This design was run with modified .lib files in place of the original ASAP7 PDK's. Gate delays, capacitances and power were changed (see the excerpt below), so these are not the results of the original ASAP7. The PDK's .lef, .gds and wire RC files are unchanged.

`config.mk`:
```
export PLATFORM = asap7
export DESIGN_NAME = tpu_dma_engine
export DESIGN_NICKNAME = d
export VERILOG_FILES = /design/src/rtl/tpu_dma_engine.sv
export SDC_FILE = /design/constraint.sdc
export NUM_CORES = 1
export LEC_CHECK = 0
export BC_NLDM_LIB_FILES = /design/modified/asap7sc7p5t_AO_RVT_FF_nldm_211120.lib /design/modified/asap7sc7p5t_INVBUF_RVT_FF_nldm_220122.lib /design/modified/asap7sc7p5t_OA_RVT_FF_nldm_211120.lib /design/modified/asap7sc7p5t_SIMPLE_RVT_FF_nldm_211120.lib /design/modified/asap7sc7p5t_SEQ_RVT_FF_nldm_220123.lib
export BUFFER_PORTS_ARGS = -buffer_cell BUFx2_ASAP7_75t_R
export CAP_MARGIN = 15
export CORE_ASPECT_RATIO = 1.25
export CORE_MARGIN = 1.2
export CORE_UTILIZATION = 58
export CORNER = BC
export CTS_CLUSTER_DIAMETER = 20
export DETAILED_ROUTE_END_ITERATION = 7
export GPL_ROUTABILITY_DRIVEN = 0
export HOLD_SLACK_MARGIN = 8.0
export PLACE_DENSITY = 0.82
export SLEW_MARGIN = 15
export SYNTH_ARGS = -nofsm -noshare
export SYNTH_HDL_FRONTEND = slang
export SYNTH_SLANG_ARGS = --single-unit
```
`constraint.sdc`:
```
# times in ps, capacitances in fF
create_clock -name clk -period 455 [get_ports clk]
set_input_delay 45.5 -clock clk [delete_from_list [all_inputs] [get_ports clk]]
set_output_delay 45.5 -clock clk [all_outputs]
set_load 3 [all_outputs]
```
`src/rtl/tpu_dma_engine.sv`:
```
// DMA responder: moves blocks between the host stream and the unified buffer.
// Loads write UB one beat per handshake; stores read UB through a 2-entry FIFO.
module tpu_dma_engine #(
   parameter int UB_AW = 8,
   parameter int DW    = 32
) (
   input  logic             clk,
   input  logic             rst_n,
   input  logic             dma_start,
   input  logic             dma_dir,
   input  logic [UB_AW-1:0] dma_ub_addr,
   input  logic [15:0]      dma_length,
   input  logic [1:0]       dma_elem_sz,
   output logic             dma_busy,
   output logic             dma_done,
   output logic             dma_err,
   input  logic [DW-1:0]    h_in_data,
   input  logic             h_in_valid,
   output logic             h_in_ready,
   output logic [DW-1:0]    h_out_data,
   output logic             h_out_valid,
   input  logic             h_out_ready,
   output logic             ub_wr_en,
   output logic [UB_AW-1:0] ub_wr_addr,
   output logic [DW-1:0]    ub_wr_data,
   output logic             ub_rd_en,
   output logic [UB_AW-1:0] ub_rd_addr,
   input  logic [DW-1:0]    ub_rd_data
);

   typedef enum logic [1:0] {IDLE, LOAD, STORE, DONE} state_t;

   state_t           state, state_nx;
   logic [17:0]      bytes_w;
   logic [15:0]      beats_c;
   logic [15:0]      beats_q;
   logic [15:0]      cnt_q;
   logic [15:0]      ocnt_q;
   logic [UB_AW-1:0] addr_q;
   logic [DW-1:0]    fifo_q [2];
   logic [1:0]       fcnt_q;
   logic             wp_q;
   logic             rp_q;
   logic             rd_pend_q;
   logic [2:0]       occ;
   logic             start_ok;
   logic             start_bad;
   logic             hs_in;
   logic             hs_out;
   logic             push;
   logic             pop_f;
   logic             rd_go;
   logic             last_out;

   assign bytes_w   = ({2'b00, dma_length} << dma_elem_sz) + 18'd3;
   assign beats_c   = 16'(bytes_w >> 2);
   assign start_ok  = (state == IDLE) && dma_start && (dma_elem_sz != 2'b11);
   assign start_bad = (state == IDLE) && dma_start && (dma_elem_sz == 2'b11);

   assign dma_busy   = (state != IDLE);
   assign dma_done   = (state == DONE);
   assign h_in_ready = (state == LOAD) && (cnt_q < beats_q);
   assign hs_in      = h_in_valid & h_in_ready;

   // Empty FIFO passes returning read data straight through to the host.
   assign h_out_valid = (fcnt_q != 2'd0) || rd_pend_q;
   assign h_out_data  = (fcnt_q != 2'd0) ? fifo_q[rp_q] :
                        (rd_pend_q ? ub_rd_data : '0);
   assign hs_out   = h_out_valid & h_out_ready;
   assign pop_f    = hs_out & (fcnt_q != 2'd0);
   assign push     = rd_pend_q & ~((fcnt_q == 2'd0) & hs_out);
   assign occ      = {1'b0, fcnt_q} + {2'b00, rd_pend_q} - {2'b00, hs_out};
   assign rd_go    = (state == STORE) && (cnt_q < beats_q) && (occ < 3'd2);
   assign last_out = hs_out && (ocnt_q == beats_q - 16'd1);

   assign ub_rd_en   = rd_go;
   assign ub_rd_addr = addr_q;

   always_comb begin
      state_nx = state;
      unique case (state)
         IDLE: begin
            if (start_ok) begin
               if (beats_c == 16'd0) state_nx = DONE;
               else if (dma_dir)     state_nx = STORE;
               else                  state_nx = LOAD;
            end
         end
         LOAD:  if (cnt_q == beats_q) state_nx = DONE;
         STORE: if (last_out) state_nx = DONE;
         DONE:  state_nx = IDLE;
      endcase
   end

   always_ff @(posedge clk or negedge rst_n) begin
      if (!rst_n) begin
         state      <= IDLE;
         beats_q    <= '0;
         cnt_q      <= '0;
         ocnt_q     <= '0;
         addr_q     <= '0;
         fifo_q[0]  <= '0;
         fifo_q[1]  <= '0;
         fcnt_q     <= '0;
         wp_q       <= 1'b0;
         rp_q       <= 1'b0;
         rd_pend_q  <= 1'b0;
         dma_err    <= 1'b0;
         ub_wr_en   <= 1'b0;
         ub_wr_addr <= '0;
         ub_wr_data <= '0;
      end else begin
         state     <= state_nx;
         dma_err   <= start_bad;
         ub_wr_en  <= hs_in;
         rd_pend_q <= rd_go;
         if (start_ok) begin
            beats_q <= beats_c;
            addr_q  <= dma_ub_addr;
            cnt_q   <= '0;
            ocnt_q  <= '0;
            fcnt_q  <= '0;
            wp_q    <= 1'b0;
            rp_q    <= 1'b0;
         end else begin
            if (hs_in) begin
               ub_wr_addr <= addr_q;
               ub_wr_data <= h_in_data;
               addr_q     <= addr_q + 1'b1;
               cnt_q      <= cnt_q + 16'd1;
            end else if (rd_go) begin
               addr_q <= addr_q + 1'b1;
               cnt_q  <= cnt_q + 16'd1;
            end
            if (push) begin
               fifo_q[wp_q] <= ub_rd_data;
               wp_q         <= ~wp_q;
            end
            if (pop_f) rp_q <= ~rp_q;
            fcnt_q <= fcnt_q + {1'b0, push} - {1'b0, pop_f};
            if (hs_out) ocnt_q <= ocnt_q + 16'd1;
         end
      end
   end

endmodule

```
`asap7_excerpts/config.mk`:
```
# Excerpt of asap7/config.mk
# A value set with ?= is a default, which the design's own settings replace.
export DONT_USE_CELLS          = *x1p*_ASAP7* *xp*_ASAP7*
export DONT_USE_CELLS          += SDF* ICG*
export PLACE_DENSITY ?= 0.60
export MIN_ROUTING_LAYER       ?= M2
export MIN_CLK_ROUTING_LAYER   ?= M4
export MAX_ROUTING_LAYER       ?= M7
```
`asap7_excerpts/tech.lef`:
```
# Excerpt of asap7/lef/asap7_tech_1x_201209.lef
LAYER M1
  TYPE ROUTING ;
  DIRECTION VERTICAL ;
  PITCH 0.036 ;
  WIDTH 0.018 ;
END M1
LAYER M2
  TYPE ROUTING ;
  DIRECTION HORIZONTAL ;
  WIDTH 0.018 ;
  PITCH 0.045 0.036 ;
END M2
LAYER M3
  TYPE ROUTING ;
  DIRECTION VERTICAL ;
  PITCH 0.036 ;
  WIDTH 0.018 ;
END M3
LAYER M4
  TYPE ROUTING ;
  DIRECTION HORIZONTAL ;
  PITCH 0.048 ;
  WIDTH 0.024 ;
END M4
LAYER M5
  TYPE ROUTING ;
  DIRECTION VERTICAL ;
  PITCH 0.048 ;
  WIDTH 0.024 ;
END M5
LAYER M6
  TYPE ROUTING ;
  DIRECTION HORIZONTAL ;
  PITCH 0.064 ;
  WIDTH 0.032 ;
END M6
LAYER M7
  TYPE ROUTING ;
  DIRECTION VERTICAL ;
  PITCH 0.064 ;
  WIDTH 0.032 ;
  TYPE ROUTING ;
  DIRECTION VERTICAL ;
END M7
# Excerpt of asap7/lef/asap7sc7p5t_28_R_1x_220121a.lef
SITE asap7sc7p5t
  CLASS CORE ;
  SIZE 0.054 BY 0.270 ;
END asap7sc7p5t
```
`asap7_excerpts/setRC.tcl`:
```
# Excerpt of asap7/setRC.tcl
# Resistance in kohm and capacitance in fF, per um of wire. Final timing uses extracted values instead.
set_layer_rc -layer M2 -resistance 4.62311E-02 -capacitance 1.84542E-01
set_layer_rc -layer M3 -resistance 3.63251E-02 -capacitance 1.53955E-01
set_layer_rc -layer M4 -resistance 2.03083E-02 -capacitance 1.89434E-01
set_layer_rc -layer M5 -resistance 1.93005E-02 -capacitance 1.71593E-01
set_layer_rc -layer M6 -resistance 1.18619E-02 -capacitance 1.76146E-01
set_layer_rc -layer M7 -resistance 1.25311E-02 -capacitance 1.47030E-01
set_wire_rc -signal -resistance 3.23151E-02 -capacitance 1.73323E-01
set_wire_rc -clock -resistance 5.13971E-02 -capacitance 1.44549E-01
```
`asap7_excerpts/modified/cells.lib`:
```
/* modified .lib (not the original values) */
/* Excerpt of the modified library that the flow read. It holds, for a selection of cell families,
   the type with the most instances after synthesis of the first run. Some cells of the worst setup
   path after layout of the first run are included. Delay tables are given for some arcs of that
   path, cut to the rows and columns near its slews and loads. Where several tables fit an arc's
   edges, the slowest sets its delay; tables that set no delay on this path are left out. Further
   tables are examples, with their first few index points only. Units and nominal conditions, the
   same in each file, are given once. Everything else is left out. */
/* /design/modified/asap7sc7p5t_AO_RVT_FF_nldm_211120.lib (modified) */
library (asap7sc7p5t_AO_RVT_FF_nldm_211120) {
  delay_model : table_lookup;
  capacitive_load_unit (1,ff);
  leakage_power_unit : "1pW";
  time_unit : "1ps";
  voltage_unit : "1V";
  nom_voltage : 0.77;
  lu_table_template (delay_template_7x7_x1) {
    variable_1 : input_net_transition;
    variable_2 : total_output_net_capacitance;
  }
  power_lut_template (power_template_7x7_x1) {
    variable_1 : input_transition_time;
    variable_2 : total_output_net_capacitance;
  }
  cell (AO21x1_ASAP7_75t_R) {
    area : 0.08748;
    leakage_power () {
      value : 143.526;
    }
    pin (Y) {
      direction : output;
      function : "(A1 * A2) + (B)";
      max_capacitance : 46.08;
      internal_power () {
        related_pin : "B";
        when : "(!A1 * !A2)";
        rise_power (power_template_7x7_x1) {
          index_1 ("5, 10, 20");
          index_2 ("0.72, 1.44, 2.88");
          values ( \
            "0.103387, 0.108251, 0.112469", \
            "0.0984231, 0.102425, 0.106791", \
            "0.0955164, 0.0991443, 0.103755" \
          );
        }
      }
    }
    pin (A1) {
      direction : input;
      capacitance : 0.78741;
    }
    pin (A2) {
      direction : input;
      capacitance : 0.8054;
    }
    pin (B) {
      direction : input;
      capacitance : 0.805768;
    }
  }
  cell (AO221x1_ASAP7_75t_R) {
    area : 0.1458;
    pin (Y) {
      direction : output;
      function : "(A1 * A2) + (B1 * B2) + (C)";
      max_capacitance : 46.08;
      timing () {
        related_pin : "B2";
        timing_sense : positive_unate;
        timing_type : combinational;
        when : "(A1 * !A2 * B1 * !C)";
        cell_fall (delay_template_7x7_x1) {
          index_1 ("5, 10, 20, 40");
          index_2 ("0.72, 1.44");
          values ( \
            "24.6867, 27.9258", \
            "26.2113, 29.4543", \
            "29.9211, 33.1466", \
            "36.0267, 39.3012" \
          );
        }
      }
    }
    pin (A1) {
      direction : input;
      capacitance : 0.665985;
    }
    pin (A2) {
      direction : input;
      capacitance : 0.622569;
    }
    pin (B1) {
      direction : input;
      capacitance : 0.724452;
    }
    pin (B2) {
      direction : input;
      capacitance : 0.682734;
    }
    pin (C) {
      direction : input;
      capacitance : 0.678703;
    }
  }
}
/* /design/modified/asap7sc7p5t_INVBUF_RVT_FF_nldm_220122.lib (modified) */
library (asap7sc7p5t_INVBUF_RVT_FF_nldm_211120) {
  lu_table_template (delay_template_7x7_x1) {
    variable_1 : input_net_transition;
    variable_2 : total_output_net_capacitance;
  }
  cell (BUFx2_ASAP7_75t_R) {
    area : 0.0729;
    leakage_power () {
      value : 118.291;
    }
    pin (Y) {
      direction : output;
      function : "A";
      max_capacitance : 92.16;
      timing () {
        related_pin : "A";
        timing_sense : positive_unate;
        timing_type : combinational;
        cell_rise (delay_template_7x7_x1) {
          index_1 ("10, 20");
          index_2 ("2.88, 5.76");
          values ( \
            "14.3464, 17.8755", \
            "16.6842, 20.2043" \
          );
        }
      }
    }
    pin (A) {
      direction : input;
      capacitance : 0.779007;
    }
  }
  cell (INVx1_ASAP7_75t_R) {
    area : 0.04374;
    leakage_power () {
      value : 44.358;
    }
    pin (Y) {
      direction : output;
      function : "!A";
      max_capacitance : 46.08;
      timing () {
        related_pin : "A";
        timing_sense : negative_unate;
        timing_type : combinational;
        cell_rise (delay_template_7x7_x1) {
          index_1 ("20, 40, 80");
          index_2 ("0.72, 1.44");
          values ( \
            "8.42575, 11.208", \
            "11.2351, 14.9246", \
            "15.1009, 20.1665" \
          );
        }
      }
    }
    pin (A) {
      direction : input;
      capacitance : 0.854645;
    }
  }
}
/* /design/modified/asap7sc7p5t_OA_RVT_FF_nldm_211120.lib (modified) */
library (asap7sc7p5t_OA_RVT_FF_nldm_211120) {
  lu_table_template (delay_template_7x7_x1) {
    variable_1 : input_net_transition;
    variable_2 : total_output_net_capacitance;
  }
  cell (OA211x2_ASAP7_75t_R) {
    area : 0.11664;
    leakage_power () {
      value : 212.049;
    }
    pin (Y) {
      direction : output;
      function : "(A1 * B * C) + (A2 * B * C)";
      max_capacitance : 92.16;
      timing () {
        related_pin : "C";
        timing_sense : positive_unate;
        timing_type : combinational;
        when : "(A1 * A2 * B)";
        cell_fall (delay_template_7x7_x1) {
          index_1 ("5, 10, 20");
          index_2 ("1.44, 2.88");
          values ( \
            "27.1437, 30.0481", \
            "28.6706, 31.5883", \
            "31.9513, 34.8739" \
          );
        }
      }
    }
    pin (A1) {
      direction : input;
      capacitance : 0.665634;
    }
    pin (A2) {
      direction : input;
      capacitance : 0.701615;
    }
    pin (B) {
      direction : input;
      capacitance : 0.537531;
    }
    pin (C) {
      direction : input;
      capacitance : 0.550131;
    }
  }
}
/* /design/modified/asap7sc7p5t_SIMPLE_RVT_FF_nldm_211120.lib (modified) */
library (asap7sc7p5t_SIMPLE_RVT_FF_nldm_250407) {
  lu_table_template (delay_template_7x7) {
    variable_1 : input_net_transition;
    variable_2 : total_output_net_capacitance;
  }
  power_lut_template (power_template_7x7) {
    variable_1 : input_transition_time;
    variable_2 : total_output_net_capacitance;
  }
  cell (AND2x2_ASAP7_75t_R) {
    area : 0.08748;
    pin (Y) {
      direction : output;
      function : "(A * B)";
      max_capacitance : 92.16;
      timing () {
        related_pin : "A";
        timing_sense : positive_unate;
        timing_type : combinational;
        cell_rise (delay_template_7x7) {
          index_1 ("10, 20");
          index_2 ("1.44, 2.88");
          values ( \
            "18.1404, 21.0495", \
            "20.1661, 23.0906" \
          );
        }
      }
    }
    pin (A) {
      direction : input;
      capacitance : 0.701253;
    }
    pin (B) {
      direction : input;
      capacitance : 0.715494;
    }
  }
  cell (AND3x1_ASAP7_75t_R) {
    area : 0.08748;
    cell_leakage_power : 166.364;
    leakage_power () {
      value : 166.364;
    }
    pin (Y) {
      direction : output;
      function : "(A * B * C)";
      max_capacitance : 46.08;
    }
    pin (A) {
      direction : input;
      capacitance : 0.810119;
    }
    pin (B) {
      direction : input;
      capacitance : 0.759434;
    }
    pin (C) {
      direction : input;
      capacitance : 0.800317;
    }
  }
  cell (MAJx2_ASAP7_75t_R) {
    area : 0.13122;
    cell_leakage_power : 332.281;
    leakage_power () {
      value : 332.281;
    }
    pin (Y) {
      direction : output;
      function : "(A * B) + (A * C) + (B * C)";
      max_capacitance : 92.16;
      timing () {
        related_pin : "A";
        timing_sense : positive_unate;
        timing_type : combinational;
        cell_rise (delay_template_7x7) {
          index_1 ("5, 10");
          index_2 ("1.44, 2.88");
          values ( \
            "15.5736, 17.983", \
            "16.9271, 19.3328" \
          );
        }
      }
    }
    pin (A) {
      direction : input;
      capacitance : 0.765703;
    }
    pin (B) {
      direction : input;
      capacitance : 1.45081;
    }
    pin (C) {
      direction : input;
      capacitance : 1.24939;
    }
  }
  cell (NAND2x1_ASAP7_75t_R) {
    area : 0.08748;
    cell_leakage_power : 132.171;
    leakage_power () {
      value : 132.171;
    }
    pin (Y) {
      direction : output;
      function : "(!A) + (!B)";
      max_capacitance : 46.08;
      timing () {
        related_pin : "A";
        timing_sense : negative_unate;
        timing_type : combinational;
        cell_rise (delay_template_7x7) {
          index_1 ("5, 10");
          index_2 ("0.72, 1.44, 2.88");
          values ( \
            "7.59984, 9.56206, 13.3763", \
            "9.2061, 11.18, 15.0203" \
          );
        }
      }
    }
    pin (A) {
      direction : input;
      capacitance : 1.35951;
    }
    pin (B) {
      direction : input;
      capacitance : 1.36149;
    }
  }
  cell (NOR2x1_ASAP7_75t_R) {
    area : 0.08748;
    cell_leakage_power : 56.8824;
    leakage_power () {
      value : 56.8824;
    }
    pin (Y) {
      direction : output;
      function : "(!A * !B)";
      max_capacitance : 46.08;
      timing () {
        related_pin : "A";
        timing_sense : negative_unate;
        timing_type : combinational;
        cell_rise (delay_template_7x7) {
          index_1 ("5, 10");
          index_2 ("0.72, 1.44, 2.88");
          values ( \
            "6.52121, 8.33682, 11.8879", \
            "7.69256, 9.56612, 13.135" \
          );
        }
      }
      internal_power () {
        related_pin : "B";
        rise_power (power_template_7x7) {
          index_1 ("5, 10, 20");
          index_2 ("0.72, 1.44, 2.88");
          values ( \
            "0.524499, 0.536621, 0.546369", \
            "0.511023, 0.521075, 0.534322", \
            "0.508641, 0.513742, 0.52219" \
          );
        }
      }
    }
    pin (A) {
      direction : input;
      capacitance : 1.10033;
    }
    pin (B) {
      direction : input;
      capacitance : 1.11523;
    }
  }
  cell (OR3x1_ASAP7_75t_R) {
    area : 0.08748;
    cell_leakage_power : 99.0171;
    leakage_power () {
      value : 99.0171;
    }
    pin (Y) {
      direction : output;
      function : "(A) + (B) + (C)";
      max_capacitance : 46.08;
      timing () {
        related_pin : "A";
        timing_sense : positive_unate;
        timing_type : combinational;
        cell_rise (delay_template_7x7) {
          index_1 ("5, 10, 20");
          index_2 ("0.72, 1.44");
          values ( \
            "12.5818, 15.2033", \
            "14.3542, 16.979", \
            "16.7751, 19.4378" \
          );
        }
      }
    }
    pin (A) {
      direction : input;
      capacitance : 0.751749;
    }
    pin (B) {
      direction : input;
      capacitance : 0.705165;
    }
    pin (C) {
      direction : input;
      capacitance : 0.743208;
    }
  }
  cell (TIEHIx1_ASAP7_75t_R) {
    area : 0.04374;
    cell_leakage_power : 1.98915;
    leakage_power () {
      value : 1.98915;
    }
    pin (H) {
      direction : output;
      function : "1";
    }
  }
  cell (XNOR2x2_ASAP7_75t_R) {
    area : 0.16038;
    cell_leakage_power : 297.924;
    leakage_power () {
      value : 297.924;
    }
    pin (Y) {
      direction : output;
      function : "(A * B) + (!A * !B)";
      max_capacitance : 92.16;
      timing () {
        related_pin : "B";
        timing_sense : negative_unate;
        timing_type : combinational;
        when : "!A";
        cell_fall (delay_template_7x7) {
          index_1 ("40, 80");
          index_2 ("1.44, 2.88, 5.76");
          values ( \
            "23.3412, 25.3179, 28.5699", \
            "26.1899, 28.1517, 31.4173" \
          );
        }
      }
    }
    pin (A) {
      direction : input;
      capacitance : 1.36362;
    }
    pin (B) {
      direction : input;
      capacitance : 1.27807;
    }
  }
}
/* /design/modified/asap7sc7p5t_SEQ_RVT_FF_nldm_220123.lib (modified) */
library (asap7sc7p5t_SEQ_RVT_FF_nldm_220123) {
  lu_table_template (delay_template_7x7) {
    variable_1 : input_net_transition;
    variable_2 : total_output_net_capacitance;
  }
  power_lut_template (passive_power_template_7x1) {
    variable_1 : input_transition_time;
  }
  cell (DFFASRHQNx1_ASAP7_75t_R) {
    area : 0.37908;
    leakage_power () {
      value : 467.144;
    }
    pin (QN) {
      direction : output;
      function : "IQN";
      max_capacitance : 46.08;
      timing () {
        related_pin : "CLK";
        timing_sense : non_unate;
        timing_type : rising_edge;
        cell_rise (delay_template_7x7) {
          index_1 ("5, 10, 20, 40");
          index_2 ("2.88, 5.76, 11.52");
          values ( \
            "46.7685, 56.5432, 73.1709", \
            "48.3117, 58.0845, 74.7495", \
            "51.0465, 60.8223, 77.481", \
            "55.0141, 64.7892, 81.4411" \
          );
        }
      }
    }
    pin (CLK) {
      direction : input;
      capacitance : 0.608814;
      internal_power () {
        when : "(!D * !RESETN * !SETN * !QN)";
        rise_power (passive_power_template_7x1) {
          index_1 ("5, 10");
          values ( \
            "0.4683, 0.461524" \
          );
        }
      }
    }
    pin (D) {
      direction : input;
      capacitance : 0.754349;
    }
    pin (RESETN) {
      direction : input;
      capacitance : 0.97152;
    }
    pin (SETN) {
      direction : input;
      capacitance : 1.409;
    }
    ff (IQN,IQNN) {
      clear : "!SETN";
      clocked_on : "CLK";
      next_state : "!D";
      preset : "!RESETN";
    }
  }
}
```
# results with the modified .lib
Use of the excerpt's cells after synthesis of the first run.
Instances and area: AO21x1 (count 186, area 16.271 sq um); DFFASRHQNx1 (count 169, area 64.065 sq um); NOR2x1 (count 141, area 12.335 sq um); INVx1 (count 135, area 5.905 sq um); AND3x1 (count 67, area 5.861 sq um); BUFx2 (count 66, area 4.811 sq um); NAND2x1 (count 46, area 4.024 sq um); OA211x2 (count 44, area 5.132 sq um); XNOR2x2 (count 36, area 5.774 sq um); AND2x2 (count 32, area 2.799 sq um); OR3x1 (count 30, area 2.624 sq um); AO221x1 (count 4, area 0.583 sq um); MAJx2 (count 1, area 0.131 sq um); TIEHIx1 (count 1, area 0.044 sq um); other types (23) (count 179, area 20.499 sq um); total (count 1137, area 150.859 sq um).

Cell delays on the worst setup path of the routed design of the first run. With extracted wires. A load is pins plus wire; the timer also models wire resistance, so a delay can differ from the table's value at that load.

Path type: register -> output. Launch clock arrival: 59.1 ps.

Arcs: DFFASRHQNx1 (pins CLK to QN, edges rise to rise, input wire delay 0.0 ps, slew at the input 12.2 ps, fanout 8, load 9.41 fF, arc delay 68.8 ps); XNOR2x2 (pins B to Y, edges rise to fall, input wire delay 0.7 ps, slew at the input 68.0 ps, fanout 1, load 0.63 fF, arc delay 24.2 ps); OA211x2 (pins C to Y, edges fall to fall, input wire delay 0.0 ps, slew at the input 5.8 ps, fanout 2, load 1.70 fF, arc delay 27.9 ps); AO221x1 (pins B1 to Y, edges fall to fall, input wire delay 0.1 ps, slew at the input 11.8 ps, fanout 1, load 0.92 fF, arc delay 26.9 ps); AO221x1 (pins B2 to Y, edges fall to fall, input wire delay 0.1 ps, slew at the input 13.1 ps, fanout 1, load 1.12 fF, arc delay 29.1 ps); AO21x1 (pins B to Y, edges fall to fall, input wire delay 0.1 ps, slew at the input 13.6 ps, fanout 7, load 8.77 fF, arc delay 46.0 ps); INVx1 (pins A to Y, edges fall to rise, input wire delay 0.4 ps, slew at the input 60.7 ps, fanout 1, load 0.94 fF, arc delay 14.5 ps); AND2x2 (pins A to Y, edges rise to rise, input wire delay 0.1 ps, slew at the input 17.6 ps, fanout 2, load 2.67 fF, arc delay 21.9 ps); BUFx2 (pins A to Y, edges rise to rise, input wire delay 0.6 ps, slew at the input 14.5 ps, fanout 1, load 3.23 fF, arc delay 15.6 ps).

Arrival: 336.9 ps. Required time: 409.5 ps. Slack: 72.6 ps.

# results with the modified .lib
==> impl_metrics.json, run 1 <==
{
  "hold_viol_final": 0,
  "insertion_delay_ps": 62,
  "critPathKind": "reg -> out",
  "skew_ps": 5.66,
  "fin_crit_sh_pct": 84.0,
  "track_usage_pct": 11.0,
  "power_density_mw_per_mm2": 20800,
  "synth.distinct_cells": 37,
  "ant_nets": 0,
  "htreeDepth": 4,
  "yosysWarnings": 1,
  "syn_inst": 1137,
  "cts_inserted_buffers": 17,
  "grt_pass1_vias": 10577,
  "initial_core_util_pct": 58.9,
  "synth_area_um2": 151,
  "synthFlopType": "DFFASRHQNx1",
  "maxSlewViolCount": 0,
  "core-area_um2": 256,
  "period_minus_slack_ps": 382,
  "setup_ws_ps": 72.6,
  "hold_path_class": "in -> reg",
  "drv_cap": 0,
  "wire_per_inst_um": 1.89,
  "io_buffer_count": 182,
  "outcome": "complete, no violations",
  "busiest_layer": "M3",
  "dp_hpwl_mm": 2.20,
  "fp-row-count": 66,
  "chipWidth_um": 16.8,
  "m3_usage_pct": 24.3,
  "final_area_um2": 184,
  "drtIter0Drc": 411,
  "viasPerCell": 6.90,
  "drt-pass1-iter-count": 4,
  "worst_ir_drop_vdd_v": 0.00606,
  "critPathLaunchType": "register",
  "fillers": 1271,
  "routed-via-count": 11594,
  "relSlewSlack_pct": 41.2,
  "ys_top_cells_by_count": "186 x AO21x1, 169 x DFFASRHQNx1, 141 x NOR2x1",
  "clkTransAtPathRegs_ps": 12,
  "synth_area_per_cell_um2": 0.133,
  "drc": 0,
  "tritoncts": "done",
  "finalSetupViolations": 0,
  "final_nets": 1632,
  "cp.arrival_ps": 337,
  "use_m4_pct": 2.48,
  "ys_seq_elements": 169,
  "synth_top_area_share_pct": 42.5,
  "cts_root_buf": "BUFx4",
  "cp_data_required_time_ps": 410,
  "use_m2_pct": 23.7,
  "ys_async_sr_fraction_pct": 100,
  "whs_ps": 11.2,
  "die_y_um": 20.4,
  "synth_top_cell_by_area": "DFFASRHQNx1",
  "max_freq_mhz": 2620,
  "drt-total-wl_mm": 3.18,
  "pin_count": 183,
  "antennaDiodeCount": 0,
  "grt_pass1_wl_mm": 5.03,
  "rsz0062_at_grt": "false",
  "drive_above_1_share_pct": 32.5,
  "grt-ovfl-total": 0,
  "area_growth_syn_to_layout_pct": 21.9,
  "cts_sinks": 169,
  "post-place-ws_ps": 78.3,
  "placed_cell_area_um2": 172,
  "yosys-top-cells-area": "DFFASRHQNx1 42%, AO21x1 11%, NOR2x1 8.2%, INVx1 3.9%, AND3x1 3.9%",
  "die_area_um2": 344,
  "worstSetupEndpointType": "output pin",
  "yosys.cell_count.top_type": "AO21x1",
  "fin_tns_setup_ps": 0,
  "cts_buffer_depth": 2,
  "cp_max_fo": 8,
  "ctsResizeCount": 0,
  "grt_max_degree": 82,
  "p_leak_nw": 170,
  "worstMarginPinSlew_ps": 188,
  "ys_seq_area_share_pct": 42.5
}
-- cells by family after synthesis --
group	Yosys count	synth area share, %
xor+xnor	44	4.68
simple gates	383	23.0
compound gates	336	22.5
fa+ha+maj	1	0.0870
other cells	1	0.0290
flops	169	42.5
buf+inv	203	7.20
-- routing by layer --
metal	vias to the layer above	wire length [µm]
M2	6301	1040
M7	-	0
M1	4446	-
M4	145	285
M5	0	141
M3	702	1710
M6	0	0
-- layout by cell type (no fill, tap or decap), types with 32 or more instances in the layout --
master,Yosys,layout
AND2x2,32,32
BUFx2,66,265
AND3x1,67,65
NOR2x1,141,141
NAND2x1,46,46
INVx1,135,135
TIEHIx1,1,169
OA211x2,44,44
OA21x2,34,34
DFFASRHQNx1,169,169
AO21x1,186,186
XNOR2x2,36,36
-- report_power, final --
group | leakage, nW | switching, mW | internal [mW]
Sequential | 47.2 | 0.290 | 1.23
Combinational | 116 | 0.954 | 0.819
Clock | 7.23 | 0.272 | 0.261
Total | 170 | 1.52 | 2.31
-- layout make-up --
type | count | area, µm² | area share [%]
inverter | 136 | 5.96 | 3.24
clock buffer | 23 | 4.90 | 2.66
multi-input combinational | 764 | 76.0 | 41.4
tap | 132 | 3.85 | 2.09
clock inverter | 9 | 1.02 | 0.555
sequential | 169 | 64.1 | 34.8
tie | 169 | 7.39 | 4.02
timing repair buffer | 279 | 20.7 | 11.2
-- path summary, 6_finish.rpt --
check                                   start             end  slack (ps)  depth (start not counted)
worst max-delay path              beats_q[11]        ub_rd_en          73                          8
worst min-delay path            h_in_data[12]  ub_wr_data[12]          11                          3
worst max register to register       cnt_q[3]       cnt_q[15]          80                          7
worst min register to register  ub_wr_addr[7]   ub_wr_addr[7]          51                          2
max in group asynchronous               rst_n      fifo_q[13]         329                          4
min in group asynchronous               rst_n  ub_wr_data[11]          19                          3
-- sequential cells by signal (all words and copies together) (netlist names) --
| signal | count |
|---|---|
| ub_wr_en | 1 |
| rd_pend_q | 1 |
| fcnt_q | 2 |
| cnt_q | 16 |
| ub_rd_addr | 8 |
| beats_q | 16 |
| ub_wr_addr | 8 |
| ocnt_q | 16 |
| fifo_q | 64 |
| ub_wr_data | 32 |
| state | 2 |
| dma_err | 1 |
| wp_q | 1 |
| rp_q | 1 |
-- worst max-delay path: stages (launching register included) --
cell and delay, ps:
DFFASRHQNx1 69, XNOR2x2 24, OA211x2 28, AO221x1 27, AO221x1 29, AO21x1 46
INVx1 15, AND2x2 22, BUFx2 16
-- repair_timing --
action                    in CTS  in global routing
setup buffers                  0                  0
hold endpoints to repair      99                 16
hold buffers                  67                 16
-- metrics by stage --
| step | instances | utilization (%) | power (mW) |
|---|---|---|---|
| 5_1_grt | 1681 | 71.9 | 3.93 |
| 6_report | 1681 | 71.9 | 3.82 |
| 3_3_place_gp | 1566 | 67.2 | 3.26 |
| 2_1_floorplan | 1305 | - | 2.97 |
| 3_5_place_dp | 1566 | 67.2 | 3.28 |
| 4_1_cts | 1665 | 71.4 | 3.81 |
Power figures use the tool's default switching activity.
==> inputs of run 2 (changes only) <==
--- a/config.mk
+++ b/config.mk
@@ -5,18 +5,19 @@
 export SDC_FILE = /design/constraint.sdc
 export NUM_CORES = 1
 export LEC_CHECK = 0
+export ABC_AREA = 1
 export BC_NLDM_LIB_FILES = /design/modified/asap7sc7p5t_AO_RVT_FF_nldm_211120.lib /design/modified/asap7sc7p5t_INVBUF_RVT_FF_nldm_220122.lib /design/modified/asap7sc7p5t_OA_RVT_FF_nldm_211120.lib /design/modified/asap7sc7p5t_SIMPLE_RVT_FF_nldm_211120.lib /design/modified/asap7sc7p5t_SEQ_RVT_FF_nldm_220123.lib
 export BUFFER_PORTS_ARGS = -buffer_cell BUFx2_ASAP7_75t_R
 export CAP_MARGIN = 15
 export CORE_ASPECT_RATIO = 1.25
 export CORE_MARGIN = 1.2
-export CORE_UTILIZATION = 58
+export CORE_UTILIZATION = 53
 export CORNER = BC
 export CTS_CLUSTER_DIAMETER = 20
 export DETAILED_ROUTE_END_ITERATION = 7
 export GPL_ROUTABILITY_DRIVEN = 0
 export HOLD_SLACK_MARGIN = 8.0
-export PLACE_DENSITY = 0.82
+export PLACE_DENSITY = 0.79
 export SLEW_MARGIN = 15
 export SYNTH_ARGS = -nofsm -noshare
 export SYNTH_HDL_FRONTEND = slang
==> constraint.sdc (replaced) <==
# times in ps, capacitances in fF
create_clock -name clk -period 330 [get_ports clk]
set_input_delay 33 -clock clk [delete_from_list [all_inputs] [get_ports clk]]
set_output_delay 33 -clock clk [all_outputs]
set_load 3 [all_outputs]
# results with the modified .lib
==> impl_metrics.json, run 2 <==
{
  "critPathLaunchType": "register",
  "routed-via-count": 12526,
  "worstMarginPinSlew_ps": 158,
  "hold_viol_final": 0,
  "cp.arrival_ps": 384,
  "seq_power_share_pct": 35.6,
  "hold_path_class": "in -> reg",
  "fin_tns_setup_ps": 0,
  "grt-ovfl-total": 0,
  "cts_inserted_buffers": 17,
  "tritoncts": "done",
  "ant_nets": 0,
  "clkTransAtPathRegs_ps": 13,
  "top_register": "fifo_q",
  "p_int_mw": 1.90,
  "cts_buffer_depth": 2,
  "layout_common_cells": "359 x BUFx2, 232 x NOR2x1, 212 x NAND2x1",
  "post-route-util_pct": 68.0,
  "synth_top_cell_by_area": "DFFASRHQNx1",
  "max_freq_mhz": 3040,
  "grt_pass1_wl_mm": 5.78,
  "fp-row-count": 72,
  "wire_per_inst_um": 1.83,
  "ys_top_cells_by_count": "233 x NOR2x1, 212 x NAND2x1, 169 x DFFASRHQNx1",
  "synth_area_um2": 166,
  "maxSlewViolCount": 0,
  "drc": 0,
  "core-area_um2": 307,
  "period_minus_slack_ps": 329,
  "antennaDiodeCount": 0,
  "cp_max_fo": 22,
  "ys_seq_elements": 169,
  "insertion_delay_ps": 62,
  "dp_hpwl_mm": 2.48,
  "drive_above_1_share_pct": 31.6,
  "cts_root_buf": "BUFx4",
  "htreeDepth": 4,
  "skew_ps": 5.47,
  "worstSetupEndpointType": "register",
  "fin_crit_sh_pct": 99.8,
  "ys_async_sr_fraction_pct": 100,
  "worst_ir_drop_vdd_v": 0.00819,
  "synth.distinct_cells": 31,
  "yosysWarnings": 1,
  "layout_commonest_cell": "BUFx2",
  "largest_reg_flops": 64,
  "synthFlopType": "DFFASRHQNx1",
  "drt-total-wl_mm": 3.55,
  "syn_inst": 1268,
  "rsz0062_at_grt": "false",
  "grt_pass1_vias": 12152,
  "synth_top_area_share_pct": 38.6,
  "fillers": 1531,
  "io_buffer_count": 182,
  "yosys.cell_count.top_type": "NOR2x1",
  "drt-pass1-iter-count": 4,
  "synth_area_per_cell_um2": 0.131,
  "grt_max_degree": 46,
  "ys_seq_area_share_pct": 38.6,
  "switching_share_pct": 38.7,
  "chipWidth_um": 18.2,
  "relSlewSlack_pct": 50.6,
  "pin_count": 183,
  "power_density_mw_per_mm2": 14900,
  "drtIter0Drc": 238,
  "outcome": "complete, no violations",
  "p_sw_mw": 1.20,
  "clkPwrFrac_pct": 22.8,
  "critPathKind": "reg -> reg",
  "track_usage_pct": 10.9,
  "largestRegisters": "fifo_q (64), ub_wr_data (32)",
  "die_area_um2": 404,
  "finalSetupViolations": 0,
  "initial_core_util_pct": 54.2,
  "multi_input_area_um2": 90.8,
  "drv_cap": 0,
  "yosys-top-cells-area": "DFFASRHQNx1 39%, NOR2x1 12%, NAND2x1 11%, OAI21x1 5.9%, AO21x1 5.3%",
  "die_y_um": 22.2,
  "seqCellArea_um2": 64.1,
  "p_leak_nw": 205,
  "viasPerCell": 6.45,
  "final_nets": 1881,
  "cp_data_required_time_ps": 385,
  "cts_sinks": 169,
  "p_comb_share_pct": 41.6,
  "area_growth_syn_to_layout_pct": 25.6
}
-- run 2: cell types whose count changed after synthesis, moves of 20 or more --
| cell | previous run | this run |
|---|---|---|
| NOR2x1 | 141 | 233 |
| OA21x2 | 34 | 14 |
| AOI21x1 | 29 | 6 |
| OA211x2 | 44 | 8 |
| NAND2x1 | 46 | 212 |
| OR2x2 | 23 | 2 |
| XOR2x2 | 8 | 43 |
| AO32x1 | 8 | 32 |
| NAND2x2 | 0 | 20 |
| OAI21x1 | 19 | 84 |
| AO21x1 | 186 | 101 |
| OR3x1 | 30 | 0 |
-- run 2: through the flow --
stage | area [µm²] | worst slack (ps) | power, mW | hold slack [ps] | cells
after floorplan | 173 | 23.7 | 2.12 | 15.9 | 1436
final | 208 | 0.714 | 3.10 | 11.1 | 1942
after global placement | 190 | 16.8 | 2.36 | 40.1 | 1732
after detailed placement | 190 | 11.3 | 2.37 | 40.4 | 1732
after global routing | 208 | 0.830 | 3.19 | 8.41 | 1942
after CTS | 208 | 8.06 | 3.11 | 8.38 | 1942
-- run 2: worst max-delay path: stages (launching register included) --
cell and delay, ps:
DFFASRHQNx1 54, INVx3 17, OR2x2 22, AND3x1 21
INVx1 13, OR4x1 42, OAI21x1 20, BUFx3 18
NOR3x2 13, BUFx6f 22, BUFx6f 24, NAND2x1 16
BUFx2 15, OAI21x1 8
-- run 2: routing by layer --
| layer | GRT usage, % | routed length [µm] | up-vias |
|---|---|---|---|
| M1 | - | - | 4899 |
| M2 | 21.9 | 1090 | 6737 |
| M3 | 25.1 | 1970 | 759 |
| M4 | 2.33 | 356 | 131 |
| M5 | 3.11 | 131 | 0 |
| M6 | 0 | 0 | 0 |
| M7 | 0 | 0 | - |
-- run 2: what timing repair did --
item	in CTS	in global routing
hold buffers	176	0
endpoints found under the setup margin	1	0
resized for setup	0	0
setup buffers	2	0
hold endpoints to repair	152	0
-- run 2: layout make-up --
type	instances	area share (%)
clock buffers	25	2.37
well taps	144	2.01
clock inverters	7	0.280
flip-flops and latches	169	30.7
repair buffers	398	14.6
tie cells	169	3.55
multi-input cells	894	43.6
inverters	136	2.89
-- run 2: cells by family (layout without fill, tap and decap cells) --
family / Yosys count / count (layout) / share of synthesized area (%)
DFF: 169 / 169 / 38.6
other: 1 / 169 / 0.0264
adders and majority gates: 3 / 3 / 0.237
AOI/OAI and AO/OA: 249 / 249 / 15.7
buffers and inverters: 204 / 566 / 6.71
xor gates and xnor gates: 60 / 60 / 5.80
and+or+nand+nor: 582 / 582 / 32.9
-- run 2: final timing paths --
| check | startpoint | slack (ps) | endpoint | depth (start not counted) |
|---|---|---|---|---|
| worst min-delay path | ub_rd_data[21] | 11 | fifo_q[53] | 4 |
| min in group asynchronous | rst_n | 11 | ocnt_q[15] | 5 |
| worst max-delay path | cnt_q[14] | 0.7 | ub_wr_data[9] | 13 |
| worst min register to register | ub_wr_data[1] | 41 | ub_wr_data[1] | 1 |
| max in group asynchronous | rst_n | 243 | ocnt_q[13] | 5 |
| worst max register to register | cnt_q[14] | 0.7 | ub_wr_data[9] | 13 |
-- run 2: power groups by stage --
stage | clock, mW | combinational [mW] | sequential (mW)
global placement | 0 | 1.24 | 1.12
global route | 0.734 | 1.34 | 1.11
finish | 0.707 | 1.29 | 1.10
detailed placement | 0 | 1.25 | 1.12
CTS | 0.713 | 1.29 | 1.10
floorplan | 0 | 1.01 | 1.11
==> inputs of run 3 (changes only) <==
--- a/config.mk
+++ b/config.mk
@@ -17,7 +17,7 @@
 export DETAILED_ROUTE_END_ITERATION = 7
 export GPL_ROUTABILITY_DRIVEN = 0
 export HOLD_SLACK_MARGIN = 8.0
-export PLACE_DENSITY = 0.79
+export PLACE_DENSITY = 0.88
 export SLEW_MARGIN = 15
 export SYNTH_ARGS = -nofsm -noshare
 export SYNTH_HDL_FRONTEND = slang
# results with the modified .lib
==> impl_metrics.json, run 3 (synthesis results as in run 2) <==
{
  "dp_hpwl_mm": 2.45,
  "worst_ir_drop_vdd_v": 0.00839,
  "grt_pass1_wl_mm": 5.89,
  "fin_crit_sh_pct": 98.9,
  "hold_viol_final": 0,
  "fp-row-count": 72,
  "critPathLaunchType": "register",
  "largest_reg_flops": 64,
  "top_register": "fifo_q",
  "crit_slowest_cell": "DFFASRHQNx1",
  "max_freq_mhz": 3060,
  "chipWidth_um": 18.2,
  "layout_commonest_cell": "BUFx2",
  "fin_tns_setup_ps": 0,
  "antennaDiodeCount": 0,
  "drtIter0Drc": 244,
  "tritoncts": "done",
  "rsz0062_at_grt": "true",
  "die_y_um": 22.2,
  "critPathKind": "reg -> reg",
  "viasPerCell": 6.58,
  "clkTransAtPathRegs_ps": 13,
  "die_area_um2": 404,
  "ant_nets": 0,
  "grt-ovfl-total": 0,
  "hold_path_class": "in -> reg",
  "cp_max_fo": 24,
  "final_nets": 1898,
  "initial_core_util_pct": 54.2,
  "cts_sinks": 169,
  "routed-via-count": 12883,
  "grt_pass1_vias": 12402,
  "maxSlewViolCount": 0,
  "drt-pass1-iter-count": 4,
  "drv_cap": 0,
  "p_leak_nw": 206,
  "post-place-ws_ps": 15.3,
  "grt_max_degree": 54,
  "worstSetupEndpointType": "register",
  "layout_common_cells": "376 x BUFx2, 232 x NOR2x1, 211 x NAND2x1",
  "insertion_delay_ps": 62,
  "skew_ps": 5.18,
  "pin_count": 183,
  "cts_root_buf": "BUFx4",
  "cts_inserted_buffers": 17,
  "area_growth_syn_to_layout_pct": 26.3,
  "drive_above_1_share_pct": 32.2,
  "cp_data_required_time_ps": 377,
  "largestRegisters": "fifo_q (64), ub_wr_data (32)",
  "worstMarginPinSlew_ps": 144,
  "relSlewSlack_pct": 54.9,
  "cts_buffer_depth": 2,
  "finalSetupViolations": 0,
  "power_density_mw_per_mm2": 14700,
  "outcome": "complete, no violations",
  "final_cell_count_no_fill": 1958,
  "core-area_um2": 307,
  "worstPathCellList": "INVx3 -> OR2x2 -> AND3x1 -> INVx1 -> OR4x1 -> OAI21x1 -> BUFx3 -> BUFx3 -> NOR3x2 -> BUFx6f -> NAND2x1 -> OA21x2",
  "htreeDepth": 4,
  "fillers": 1289,
  "period_minus_slack_ps": 326,
  "wire_per_inst_um": 1.90,
  "crit_path_frequent_cell": "BUFx3",
  "track_usage_pct": 11.1,
  "drt-total-wl_mm": 3.73,
  "dpl.cell_count": 1727,
  "slowest_delay_ps": 53,
  "setup_ws_ps": 3.57,
  "cp.arrival_ps": 373,
  "drc": 0,
  "io_buffer_count": 182
}
## run 3: final cells by class
type / count / area (µm²) / share of cell area (%)
clock buffer: 22 / 4.36 / 2.08
clock inverter: 9 / 0.729 / 0.348
inverter: 136 / 6.02 / 2.87
multi-input combinational: 894 / 90.9 / 43.3
sequential: 169 / 64.1 / 30.5
tap: 144 / 4.20 / 2.00
tie: 169 / 7.39 / 3.52
timing repair buffer: 415 / 32.1 / 15.3
## run 3: through the flow
stage | power, mW | hold slack [ps] | utilization, % | instance area, µm²
floorplan | 2.12 | 15.9 | - | 173
global placement | 2.36 | 40.1 | 61.9 | 190
detailed placement | 2.37 | 40.4 | 61.9 | 190
CTS | 3.08 | 8.23 | 68.0 | 208
global route | 3.16 | 8.14 | 68.4 | 210
finish | 3.08 | 10.7 | 68.4 | 210
## run 3: final timing paths
path                       slack, ps       endpoint            from  cells after the start
max                                4  ub_wr_addr[4]       cnt_q[14]                     12
min                               11     fifo_q[13]  ub_rd_data[13]                      4
max reg2reg                        4  ub_wr_addr[4]       cnt_q[14]                     12
min reg2reg                       41  ub_wr_data[0]   ub_wr_data[0]                      1
max in group asynchronous        231     fifo_q[35]           rst_n                      5
min in group asynchronous         11  ub_rd_addr[6]           rst_n                      4
## run 3: critical path, delay by kind of cell, from the launching register on
kind	cells	cell delay (ps)
flip-flops	1	53
AO/OA/AOI/OAI	2	34
buffers and inverters	5	81
AND/OR/NAND/NOR	5	123
## run 3: where the power goes
group	internal [mW]	switching, mW
Clock	0.317	0.355
Sequential	1.01	0.0935
Combinational	0.546	0.762
Total	1.87	1.21
## run 3: what timing repair did
action                     in CTS  in global routing
pin swaps                       1                  1
hold endpoints to repair      163                  9
setup endpoints to repair       1                 16
hold buffers                  186                  7
setup buffers                   2                  4
resized for setup               0                  5
cloned                          0                  1
## run 3: routing by layer
layer,global-route usage (%),up-vias,routed length (µm)
M7,0,-,0
M6,0,0,0
M5,3.83,0,151
M4,2.55,142,404
M3,25.5,966,2060
M2,21.9,6843,1100
M1,-,4932,-
